[src/rtl/reg_dump_reader.sv]
// reg_dump_reader
//   Debug-side register file dumper. On a start pulse it walks registers
//   0..NUM_REGS-1 through the register file's debug read port and streams
//   each word out least-significant byte first over a valid/ready byte
//   interface feeding the debug UART transmitter.
//
// Ports
//   clk       in   system clock, rising edge
//   rst       in   asynchronous active-high reset (aborts a running dump)
//   start     in   one-cycle dump request, sampled only when idle
//   busy      out  high while a dump is in progress
//   done      out  one-cycle pulse after the last byte is accepted
//   reg_addr  out  [ADDR_WIDTH] address to the register file debug port
//   reg_data  in   [DATA_WIDTH] combinational read data for reg_addr
//   tx_data   out  [8] byte to transmitter
//   tx_valid  out  tx_data valid
//   tx_ready  in   transmitter accepts when tx_valid && tx_ready at an edge
//
// Build option
//   REG_DUMP_CHECKSUM_EN : append one byte holding the XOR of every data
//                          byte of the dump before done.
module reg_dump_reader #(
  parameter int NUM_REGS   = 32,
  parameter int ADDR_WIDTH = 5,
  parameter int DATA_WIDTH = 32
) (
  input  logic                  clk,
  input  logic                  rst,
  input  logic                  start,
  output logic                  busy,
  output logic                  done,
  output logic [ADDR_WIDTH-1:0] reg_addr,
  input  logic [DATA_WIDTH-1:0] reg_data,
  output logic [7:0]            tx_data,
  output logic                  tx_valid,
  input  logic                  tx_ready
);

  localparam int NBYTES = DATA_WIDTH / 8;
  localparam int IDX_W  = (NBYTES > 1) ? $clog2(NBYTES) : 1;
  localparam logic [IDX_W-1:0]      LAST_IDX  = IDX_W'(NBYTES - 1);
  localparam logic [ADDR_WIDTH-1:0] LAST_ADDR = ADDR_WIDTH'(NUM_REGS - 1);

  typedef enum logic [1:0] {
    IDLE,
    LOAD,
    SEND
`ifdef REG_DUMP_CHECKSUM_EN
    , CSUM
`endif
  } state_t;

  state_t                  state,    state_nxt;
  logic                    busy_nxt, done_nxt, tx_valid_nxt;
  logic [ADDR_WIDTH-1:0]   reg_addr_nxt;
  logic [7:0]              tx_data_nxt;
  logic [IDX_W-1:0]        byte_idx, byte_idx_nxt, idx_inc;
  logic [DATA_WIDTH-1:0]   data_buf, data_buf_nxt;
  logic                    xfer;
`ifdef REG_DUMP_CHECKSUM_EN
  logic [7:0]              csum, csum_nxt;
`endif

  assign xfer    = tx_valid && tx_ready;
  assign idx_inc = byte_idx + IDX_W'(1);

  always_ff @(posedge clk or posedge rst) begin
    if (rst) begin
      state    <= IDLE;
      busy     <= 1'b0;
      done     <= 1'b0;
      reg_addr <= '0;
      tx_valid <= 1'b0;
      tx_data  <= '0;
      byte_idx <= '0;
      data_buf <= '0;
`ifdef REG_DUMP_CHECKSUM_EN
      csum     <= '0;
`endif
    end else begin
      state    <= state_nxt;
      busy     <= busy_nxt;
      done     <= done_nxt;
      reg_addr <= reg_addr_nxt;
      tx_valid <= tx_valid_nxt;
      tx_data  <= tx_data_nxt;
      byte_idx <= byte_idx_nxt;
      data_buf <= data_buf_nxt;
`ifdef REG_DUMP_CHECKSUM_EN
      csum     <= csum_nxt;
`endif
    end
  end

  always_comb begin
    state_nxt    = state;
    busy_nxt     = busy;
    done_nxt     = 1'b0;
    reg_addr_nxt = reg_addr;
    tx_valid_nxt = tx_valid;
    tx_data_nxt  = tx_data;
    byte_idx_nxt = byte_idx;
    data_buf_nxt = data_buf;
`ifdef REG_DUMP_CHECKSUM_EN
    csum_nxt     = csum;
`endif

    case (state)
      IDLE: begin
        reg_addr_nxt = '0;
        if (start) begin
          busy_nxt  = 1'b1;
          state_nxt = LOAD;
`ifdef REG_DUMP_CHECKSUM_EN
          csum_nxt  = '0;
`endif
        end
      end

      LOAD: begin
        data_buf_nxt = reg_data;
        byte_idx_nxt = '0;
        tx_data_nxt  = reg_data[7:0];
        tx_valid_nxt = 1'b1;
        state_nxt    = SEND;
      end

      SEND: begin
        if (xfer) begin
`ifdef REG_DUMP_CHECKSUM_EN
          csum_nxt = csum ^ tx_data;
`endif
          if (byte_idx != LAST_IDX) begin
            // Later bytes come from the captured word, not the live port.
            byte_idx_nxt = idx_inc;
            tx_data_nxt  = data_buf[{idx_inc, 3'b000} +: 8];
          end else if (reg_addr != LAST_ADDR) begin
            tx_valid_nxt = 1'b0;
            reg_addr_nxt = reg_addr + ADDR_WIDTH'(1);
            state_nxt    = LOAD;
          end else begin
`ifdef REG_DUMP_CHECKSUM_EN
            // tx_valid stays high: the checksum byte follows directly.
            tx_data_nxt  = csum ^ tx_data;
            state_nxt    = CSUM;
`else
            tx_valid_nxt = 1'b0;
            busy_nxt     = 1'b0;
            done_nxt     = 1'b1;
            state_nxt    = IDLE;
`endif
          end
        end
      end

`ifdef REG_DUMP_CHECKSUM_EN
      CSUM: begin
        if (xfer) begin
          tx_valid_nxt = 1'b0;
          busy_nxt     = 1'b0;
          done_nxt     = 1'b1;
          state_nxt    = IDLE;
        end
      end
`endif

      default: state_nxt = IDLE;
    endcase
  end

endmodule
[config.mk]
export PLATFORM = ihp-sg13g2
export DESIGN_NAME = reg_dump_reader
export DESIGN_NICKNAME = d
export VERILOG_FILES = /design/src/rtl/reg_dump_reader.sv
export SDC_FILE = /design/constraint.sdc
export NUM_CORES = 1
export LEC_CHECK = 0
export BUFFER_PORTS_ARGS = -buffer_cell sg13g2_buf_2
export CAP_MARGIN = 20
export CORE_ASPECT_RATIO = 0.9
export CORE_MARGIN = 25
export CORE_UTILIZATION = 56
export DETAILED_ROUTE_END_ITERATION = 10
export PLACE_DENSITY_LB_ADDON = 0.3
export SYNTH_ARGS = -nofsm -noshare
export SYNTH_HDL_FRONTEND = slang
export SYNTH_SLANG_ARGS = --single-unit
export TNS_END_PERCENT = 1
[constraint.sdc]
create_clock -name clk -period 2.6 [get_ports clk]
set_clock_uncertainty 0.15 [all_clocks]
set_input_delay 0.13 -clock clk [delete_from_list [all_inputs] [get_ports clk]]
set_output_delay 0.13 -clock clk [all_outputs]
set_load 0.03 [all_outputs]
==> run metrics, run 1 <==
status=completed; WL Metal2=4387 um; Avg Inst Size Synth=21.93 sq um; Initial Util=58.01%; largest net degree at the start of global routing=9; Final ANT Viol Nets=0; worst-path maximum fanout=8; Layout Cells excl Fill=315; Avg WL per Cell=26.57 um; Via density=5.892; Setup CP Type=reg2reg; critical path arrival=1490 ps; leakage power=182.2 nW; Power, Total=0.002925 W; Hold WS=166.6 ps; NumNets Final=349; hpwl dp=6143 um; # port buffers=51; total number of vias=1,856; setup_tns=0 ps; synthesized flop and latch total=52; hold depth=2; simple logic cell fraction of the synthesized area=13.41%; Post-CTS Setup Inserts=0; multiplexer share of the synthesized area=22.28%; placed cell area=4990 sq um; Tmin final=1524 ps; reg2reg path depth=4; Gate Count Post-Synth=208; GRT overflow=0; DR WL Metal4=156 um; top post-synthesis cells by area=dfrbpq_1 (56%), mux2_1 (22%), nand3_1 (3.8%); clk root buf=buf_4; hold_sp=busy; CTS sink cnt=52; antenna violations before repair=0; fin crit share=58.62%; Fill cells=327; routed length on Metal3=3827 um; Fmax=656.1 MHz; number of well taps=0; CP startpoint kind=flip-flop; final wirelength=8371 um; fin area=5714 sq um; Sw Share=24.09%; largest family of logic cells by synthesized area=multiplexers; max-slew violations=0; post-synthesis xor/xnor area fraction=0%; Synth top area share=55.85%; yosys warns=1; die area=19,680 sq um; RePlAce Congestion=0.4958; total placed cells including tap cells=267; Synth area leader=dfrbpq_1; share of layout cells above drive strength 1=19.68%; 1st-iter DRT viols=83; Die H=135.6 um; first-pass GRT wire length=13,080 um; max-fanout violation count=0; area delta synth->final=25.26%; Clock Pin Slew Worst Setup and Hold Paths=50 ps; Reg power frac=58.1%; CTS max path bufs=2; Die X=145.1 um; Compound-Gate Fraction of Synth Area=3.579%; CTS Buf Count=9; net load switching power=0.0007046 W; Core Box Area=7864 sq um; H-tree levels=3; num ports=52; RSZ-0062 raised after global routing=false; Reg2Reg Capture Point=tx_data[1]; Hold EP=busy; worst path required time=2570 ps; CTS resizes=0; # Max-Cap Violations=0; Mapped Area=4561 sq um; DR DRC count=0; vias in the first global route=2,021; row cnt=22; P_int=0.002220 W; drt pass-1 iters=4; TritonCTS clock tree=built; Clk pwr share=10.3%; post-synth net total=244; # diodes=0; Slew @ Worst Pin=558.0 ps; R2R Setup Slk=1080 ps; Worst-Skew Late Latency=240 ps; final setup vio count=0; Crit. End Element=flip-flop; Seq/Total Area, Yosys=55.85%; GRT Total Usage=6.006%; Slew HR=77.75%; Final Hold Viols=0; Comb power frac=31.6%; worst reg2reg startpoint=state[0]; Synth cell types=24; Peak VDD IR=0.005422 V; PwrDens=512.0 nW/um^2; worst hold-check path type=reg2reg
flip-flops by register name, summed over array words and instances, names as in the netlist:
name / flops
busy: 1
byte_idx: 2
data_buf: 32
done: 1
reg_addr: 5
state: 2
tx_data: 8
tx_valid: 1
critical path: stages (launching register included):
cell and delay [ps]:
dfrbpq_1 230, nand2b_2 180, a21o_1 130, o21ai_1 440, mux2_1 270
power by group through the flow:
stage | clock network, W | registers, W | logic (W)
after floorplan | 0 | 0.00173 | 0.000705
after global placement | 0 | 0.00171 | 0.000880
after detailed placement | 0 | 0.00172 | 0.000893
after CTS | 0.000308 | 0.00170 | 0.000931
after global routing | 0.000336 | 0.00173 | 0.00101
final | 0.000301 | 0.00170 | 0.000925
metal layers:
layer / vias to the layer above / GRT usage (%) / share of wire, %
Metal1: 996 / - / -
Metal2: 831 / 14.68 / 52
Metal3: 29 / 9.919 / 46
Metal4: 0 / 0.04782 / 1.9
Metal5: - / 0 / 0
metrics by stage:
stage | util [%] | setup WS (ps)
3_5_place_dp | 63.45 | 1088
2_1_floorplan | - | 1202
3_3_place_gp | 63.45 | 1109
6_report | 72.66 | 1076
5_1_grt | 72.66 | 955.8
4_1_cts | 72.66 | 1060
repair_timing:
item / 4_1_cts / 5_1_grt
hold buffers: 35 / 0
endpoints found under the setup margin: 0 / 0
endpoints found under the hold margin: 37 / 0
cell families after synthesis:
logic type	after synthesis
buf+inv	19
compound gates	17
flops	52
simple gates	64
mux	56
synth_stat cells:
| master | count |
|---|---|
| a21oi_1 | 7 |
| a22oi_1 | 1 |
| buf_8 | 1 |
| nor3_1 | 6 |
| nand3_1 | 19 |
| buf_2 | 5 |
| buf_16 | 1 |
| inv_1 | 4 |
| a21o_1 | 2 |
| or4_1 | 1 |
| nor3_2 | 1 |
| nand2_1 | 13 |
| buf_1 | 4 |
| nand3b_1 | 9 |
| dfrbpq_1 | 52 |
| mux2_1 | 56 |
| nor2b_1 | 2 |
| buf_4 | 4 |
| nand2b_1 | 2 |
| o21ai_1 | 7 |
| nor2_1 | 6 |
| nand4_1 | 2 |
| nand2b_2 | 1 |
| and4_1 | 2 |
worst max-delay path by stage:
stage / to / slack, ps / start / cells after the start
2_1_floorplan: busy / 1200 / rst / 1
3_3_place_gp: data_buf[27] / 1110 / state[1] / 5
3_5_place_dp: tx_data[3] / 1090 / state[0] / 4
4_1_cts: tx_data[1] / 1060 / state[0] / 4
5_1_grt: tx_data[1] / 960 / state[0] / 4
6_report: tx_data[1] / 1080 / state[0] / 4
layout by cell type (no fill, tap or decap):
cell type,synthesis,routed
nand2b_1,2,2
inv_1,4,8
nand3b_1,9,9
o21ai_1,7,7
buf_1,4,23
a22oi_1,1,1
buf_4,4,9
a21oi_1,7,7
dfrbpq_1,52,52
nor2_1,6,6
dlygate4sd3_1,0,35
or4_1,1,1
nand2_1,13,13
nor3_1,6,6
nor2b_1,2,2
nor3_2,1,1
buf_2,5,51
mux2_1,56,56
a21o_1,2,2
nand4_1,2,2
and4_1,2,2
nand2b_2,1,1
nand3_1,19,19
final cells by class:
| cell class | count | area, sq um | area share, % |
|---|---|---|---|
| repair buffers | 109 | 1201 | 21.02 |
| flip-flops and latches | 52 | 2547 | 44.59 |
| clock buffers | 9 | 130.6 | 2.286 |
| inverters | 4 | 21.77 | 0.3811 |
| clock inverters | 4 | 21.77 | 0.3811 |
| multi-input cells | 137 | 1791 | 31.34 |
(Power assumes the default switching activity.)
==> inputs of run 2 (changes only) <==
CORE_UTILIZATION = 55   (was 56)
clock period = 1.5 ns   (was 2.6 ns; I/O delays follow)
==> run 2 against run 1 <==
Compared with the run above:
- fmax increased by 19%
- first-iteration DRC count grew 8.4%
- register-to-register slack worse by 860 ps
- non-clock buffer count grew 4
- cell area up 0.57%
- critical path type unchanged
- sequential share of layout area down 0.25 points
- critical endpoint is now tx_data[3]
==> run metrics, run 2 (synthesis results as in run 1) <==
status=completed; Die H=136.4 um; pre-CTS WS=234.6 ps; Setup CP Type=reg2reg; total number of vias=1,858; first-pass GRT wire length=13,210 um; Via density=5.824; Peak VDD IR=0.01032 V; largest delay contributor family on the critical path=multiplexers; fin area=5746 sq um; worst path required time=1470 ps; GR Metal3 Demand/Resource=9.783%; most common cell after layout, fill and taps aside=buf_2; worst-path maximum fanout=8; vias in the first global route=2,031; R2R Setup Slk=220 ps; Crit. End Element=flip-flop; sum of buffers and inverters on the critical path=1; Slew HR=88.21%; Slowest-stage cell, CP=buf_1; GR peak layer=Metal2; routing usage on Metal4=0%; NumNets Final=353; CTS max path bufs=2; num ports=52; Fmax=779.3 MHz; Avg WL per Cell=27.22 um; share of layout cells above drive strength 1=21.63%; largest stage delay on the critical path=270 ps; Slew @ Worst Pin=295.6 ps; max-slew violations=0; CP startpoint kind=flip-flop; RSZ-0062 raised after global routing=false; # port buffers=51; number of well taps=0; CTS sink cnt=52; Worst-Skew Late Latency=230 ps; Initial Util=57.42%; final setup vio count=0; GRT Total Usage=6.083%; CTS Buf Count=9; most frequent cells in the layout=buf_2 (58), mux2_1 (56), dfrbpq_1 (52), dlygate4sd3_1 (34), buf_1 (21); drt pass-1 iters=4; Final ANT Viol Nets=0; reg2reg path depth=5; die area=19,910 sq um; TritonCTS clock tree=built; Final Hold Viols=0; Core Box Area=7943 sq um; leakage power=183.6 nW; setup_tns=0 ps; PwrDens=889.0 nW/um^2; # Max-Cap Violations=0; H-tree levels=3; Clock Pin Slew Worst Setup and Hold Paths=50 ps; 1st-iter DRT viols=90; Hold WS=8.987 ps; worst hold-check path type=in2async; max reg flops=32; max-fanout violation count=0; Setup WS post-layout=216.8 ps; Largest Register=data_buf; Tmin final=1283 ps; clk root buf=buf_4; crit-path cells=buf_1, mux2_1, nand3_1, nand3_1, mux2_1; hpwl dp=6570 um; GRT overflow=0; placed cell area=5039 sq um; Reg2Reg Capture Point=tx_data[3]; fin crit share=85.55%; worst reg2reg startpoint=byte_idx[1]; Metal2 usage=15.30%; Top Registers=data_buf (32), tx_data (8), reg_addr (5); # diodes=0; Fill cells=339; antenna violations before repair=0; RePlAce Congestion=0.5021; largest net degree at the start of global routing=9; Power, Total=0.005108 W; DR DRC count=0; final wirelength=8684 um; Die X=146.0 um; row cnt=22; critical path arrival=1260 ps; area delta synth->final=25.97%
run 2: worst max-delay path by stage:
stage                 from         end  slack (ps)  depth (start not counted)
2_1_floorplan          rst        busy         160                          1
3_3_place_gp   byte_idx[1]  tx_data[4]         260                          5
3_5_place_dp   byte_idx[1]  tx_data[3]         230                          5
4_1_cts        byte_idx[1]  tx_data[3]         220                          5
5_1_grt        byte_idx[1]  tx_data[1]         140                          5
6_report       byte_idx[1]  tx_data[3]         220                          5
run 2: area by class of cell:
type	instances	area, sq um	area share [%]
flip-flops and latches	52	2547	44.33
repair buffers	113	1234	21.47
clock buffers	9	130.6	2.273
inverters	4	21.77	0.3789
clock inverters	4	21.77	0.3789
multi-input cells	137	1791	31.17
run 2: per-stage QoR:
stage	cells	util, %
after floorplan	208	-
after global placement	272	63.43
after detailed placement	272	63.43
after CTS	319	72.34
after global routing	319	72.34
final	319	72.34
run 2: worst reg2reg max path, stage by stage, from the launching register on:
cell      delay [ps]
dfrbpq_1         260
buf_1            270
mux2_1           230
nand3_1           60
nand3_1           90
mux2_1           120
run 2: metal layers:
metal / wire length [um] / share of wire (%) / vias up
Metal5: 0 / 0 / -
Metal4: 141 / 1.6 / 0
Metal3: 3965 / 46 / 25
Metal2: 4576 / 53 / 829
Metal1: - / - / 1004
run 2: power by group:
group          internal, W  switching [W]
Sequential         0.00271       0.000235
Clock             0.000229       0.000289
Combinational     0.000932       0.000719
run 2: what timing repair did:
item,4_1_cts,5_1_grt
hold endpoints to repair,43,0
gates resized for setup,0,0
setup buffers,0,0
hold buffers,34,0
==> inputs of run 3 (changes only) <==
BUFFER_PORTS_ARGS = -buffer_cell sg13g2_buf_1   (was -buffer_cell sg13g2_buf_2)
PLACE_DENSITY = 0.81   (was default)
PLACE_DENSITY_LB_ADDON = default   (was 0.3)
==> run 3 against run 2 <==
Compared with the run above:
- register-to-register slack worse by 50 ps
- largest cell class unchanged
- power decreased by 0.83%
- highest routed layer unchanged
- critical path depth stayed put
- core utilization is 1.4 points lower
==> run metrics, run 3 (synthesis results as in run 1) <==
die area=19,910 sq um; worst-path maximum fanout=8; vias in the first global route=2,041; Die X=146.0 um; Initial Util=57.42%; fin area=5634 sq um; total number of vias=1,882; placed cell area=4926 sq um; antenna violations before repair=0; Top Registers=data_buf (32), tx_data (8), reg_addr (5); most common cell after layout, fill and taps aside=buf_1; status=completed; largest stage delay on the critical path=240 ps; # diodes=0; H-tree levels=3; final setup vio count=0; Slew @ Worst Pin=236.3 ps; CTS sink cnt=52; Clock Pin Slew Worst Setup and Hold Paths=50 ps; hpwl dp=6217 um; R2R Setup Slk=170 ps; CTS resizes=0; RSZ-0062 raised after global routing=false; Die H=136.4 um; share of layout cells above drive strength 1=4.732%; GRT overflow=0; drt pass-1 iters=6; worst path required time=1460 ps; area delta synth->final=23.51%; crit-path cells=nand2b_2, a21o_1, o21ai_1, buf_1, mux2_1; Slowest-stage cell, CP=dfrbpq_1; max reg flops=32; PwrDens=899.2 nW/um^2; CP startpoint kind=flip-flop; Worst-Skew Late Latency=240 ps; Via density=5.937; max-slew violations=0; setup_tns=0 ps; 1st-iter DRT viols=120; Setup CP Type=reg2reg; number of well taps=0; Largest Register=data_buf; Post-CTS Setup Inserts=0; CTS Buf Count=9; max-fanout violation count=0; num ports=52; largest net degree at the start of global routing=9; Peak VDD IR=0.01069 V; sum of buffers and inverters on the critical path=1; first-pass GRT wire length=13,330 um; worst hold-check path type=in2async; CTS max path bufs=2; NumNets Final=351; # Max-Cap Violations=0; Fmax=750.7 MHz; Final ANT Viol Nets=0; Core Box Area=7943 sq um; GRT Total Usage=6.154%; Power, Total=0.005066 W; most frequent cells in the layout=buf_1 (73), mux2_1 (56), dfrbpq_1 (52), dlygate4sd3_1 (34), nand3_1 (19); Avg WL per Cell=27.48 um; TritonCTS clock tree=built; worst reg2reg startpoint=state[0]; Crit. End Element=flip-flop; reg2reg path depth=5; final wirelength=8710 um; Post-CTS Hold Buffers=34; RePlAce Congestion=0.5037; leakage power=192.2 nW; Final Hold Viols=0; # port buffers=51; DR DRC count=0; clk root buf=buf_4; largest delay contributor family on the critical path=flip-flops; fin crit share=88.80%; Slew HR=90.58%; row cnt=22; Tmin final=1332 ps; Reg2Reg Capture Point=tx_data[4]; critical path arrival=1300 ps
-- run 3: cell type report --
class	count	area, sq um
inverters	4	21.77
fillers	320	2310
clock inverters	4	21.77
flip-flops and latches	52	2547
clock buffers	9	130.6
repair buffers	111	1121
multi-input cells	137	1791
-- run 3: worst max-delay path by stage --
stage / slack (ps) / endpoint / depth (start not counted) / from
after floorplan: 160 / busy / 1 / rst
after CTS: 170 / tx_data[4] / 5 / state[0]
final: 170 / tx_data[4] / 5 / state[0]
after global placement: 240 / tx_data[1] / 5 / state[0]
after global routing: 100 / tx_data[4] / 5 / state[0]
after detailed placement: 190 / tx_data[0] / 5 / state[0]
-- run 3: report_power, final --
group	internal [W]	switching, W
sequential	0.00271	0.000245
combinational	0.000889	0.000714
clock	0.000229	0.000283
-- run 3: worst reg2reg max path, delay by kind of cell, from the launching register on --
kind | cells | stage delay [ps]
flops | 1 | 240
buf+inv | 1 | 230
mux | 1 | 210
compound gates | 2 | 200
simple gates | 1 | 170
-- run 3: layer usage --
layer	global-route usage [%]	wire [um]	up-vias
Metal3	9.275	3730	40
Metal2	16.24	4716	840
Metal4	0.09579	263	0
Metal1	-	-	1002
Metal5	0	0	-
-- run 3: metrics by stage --
step           utilization, %  hold WS [ps]  setup WS [ps]  instances
4_1_cts                 70.92         4.748          165.4        317
3_3_place_gp            62.01         114.9          237.6        270
6_report                70.92         31.38          168.0        317
2_1_floorplan               -         39.52          157.0        208
5_1_grt                 70.92         28.90          95.04        317
3_5_place_dp            62.01         116.2          189.1        270
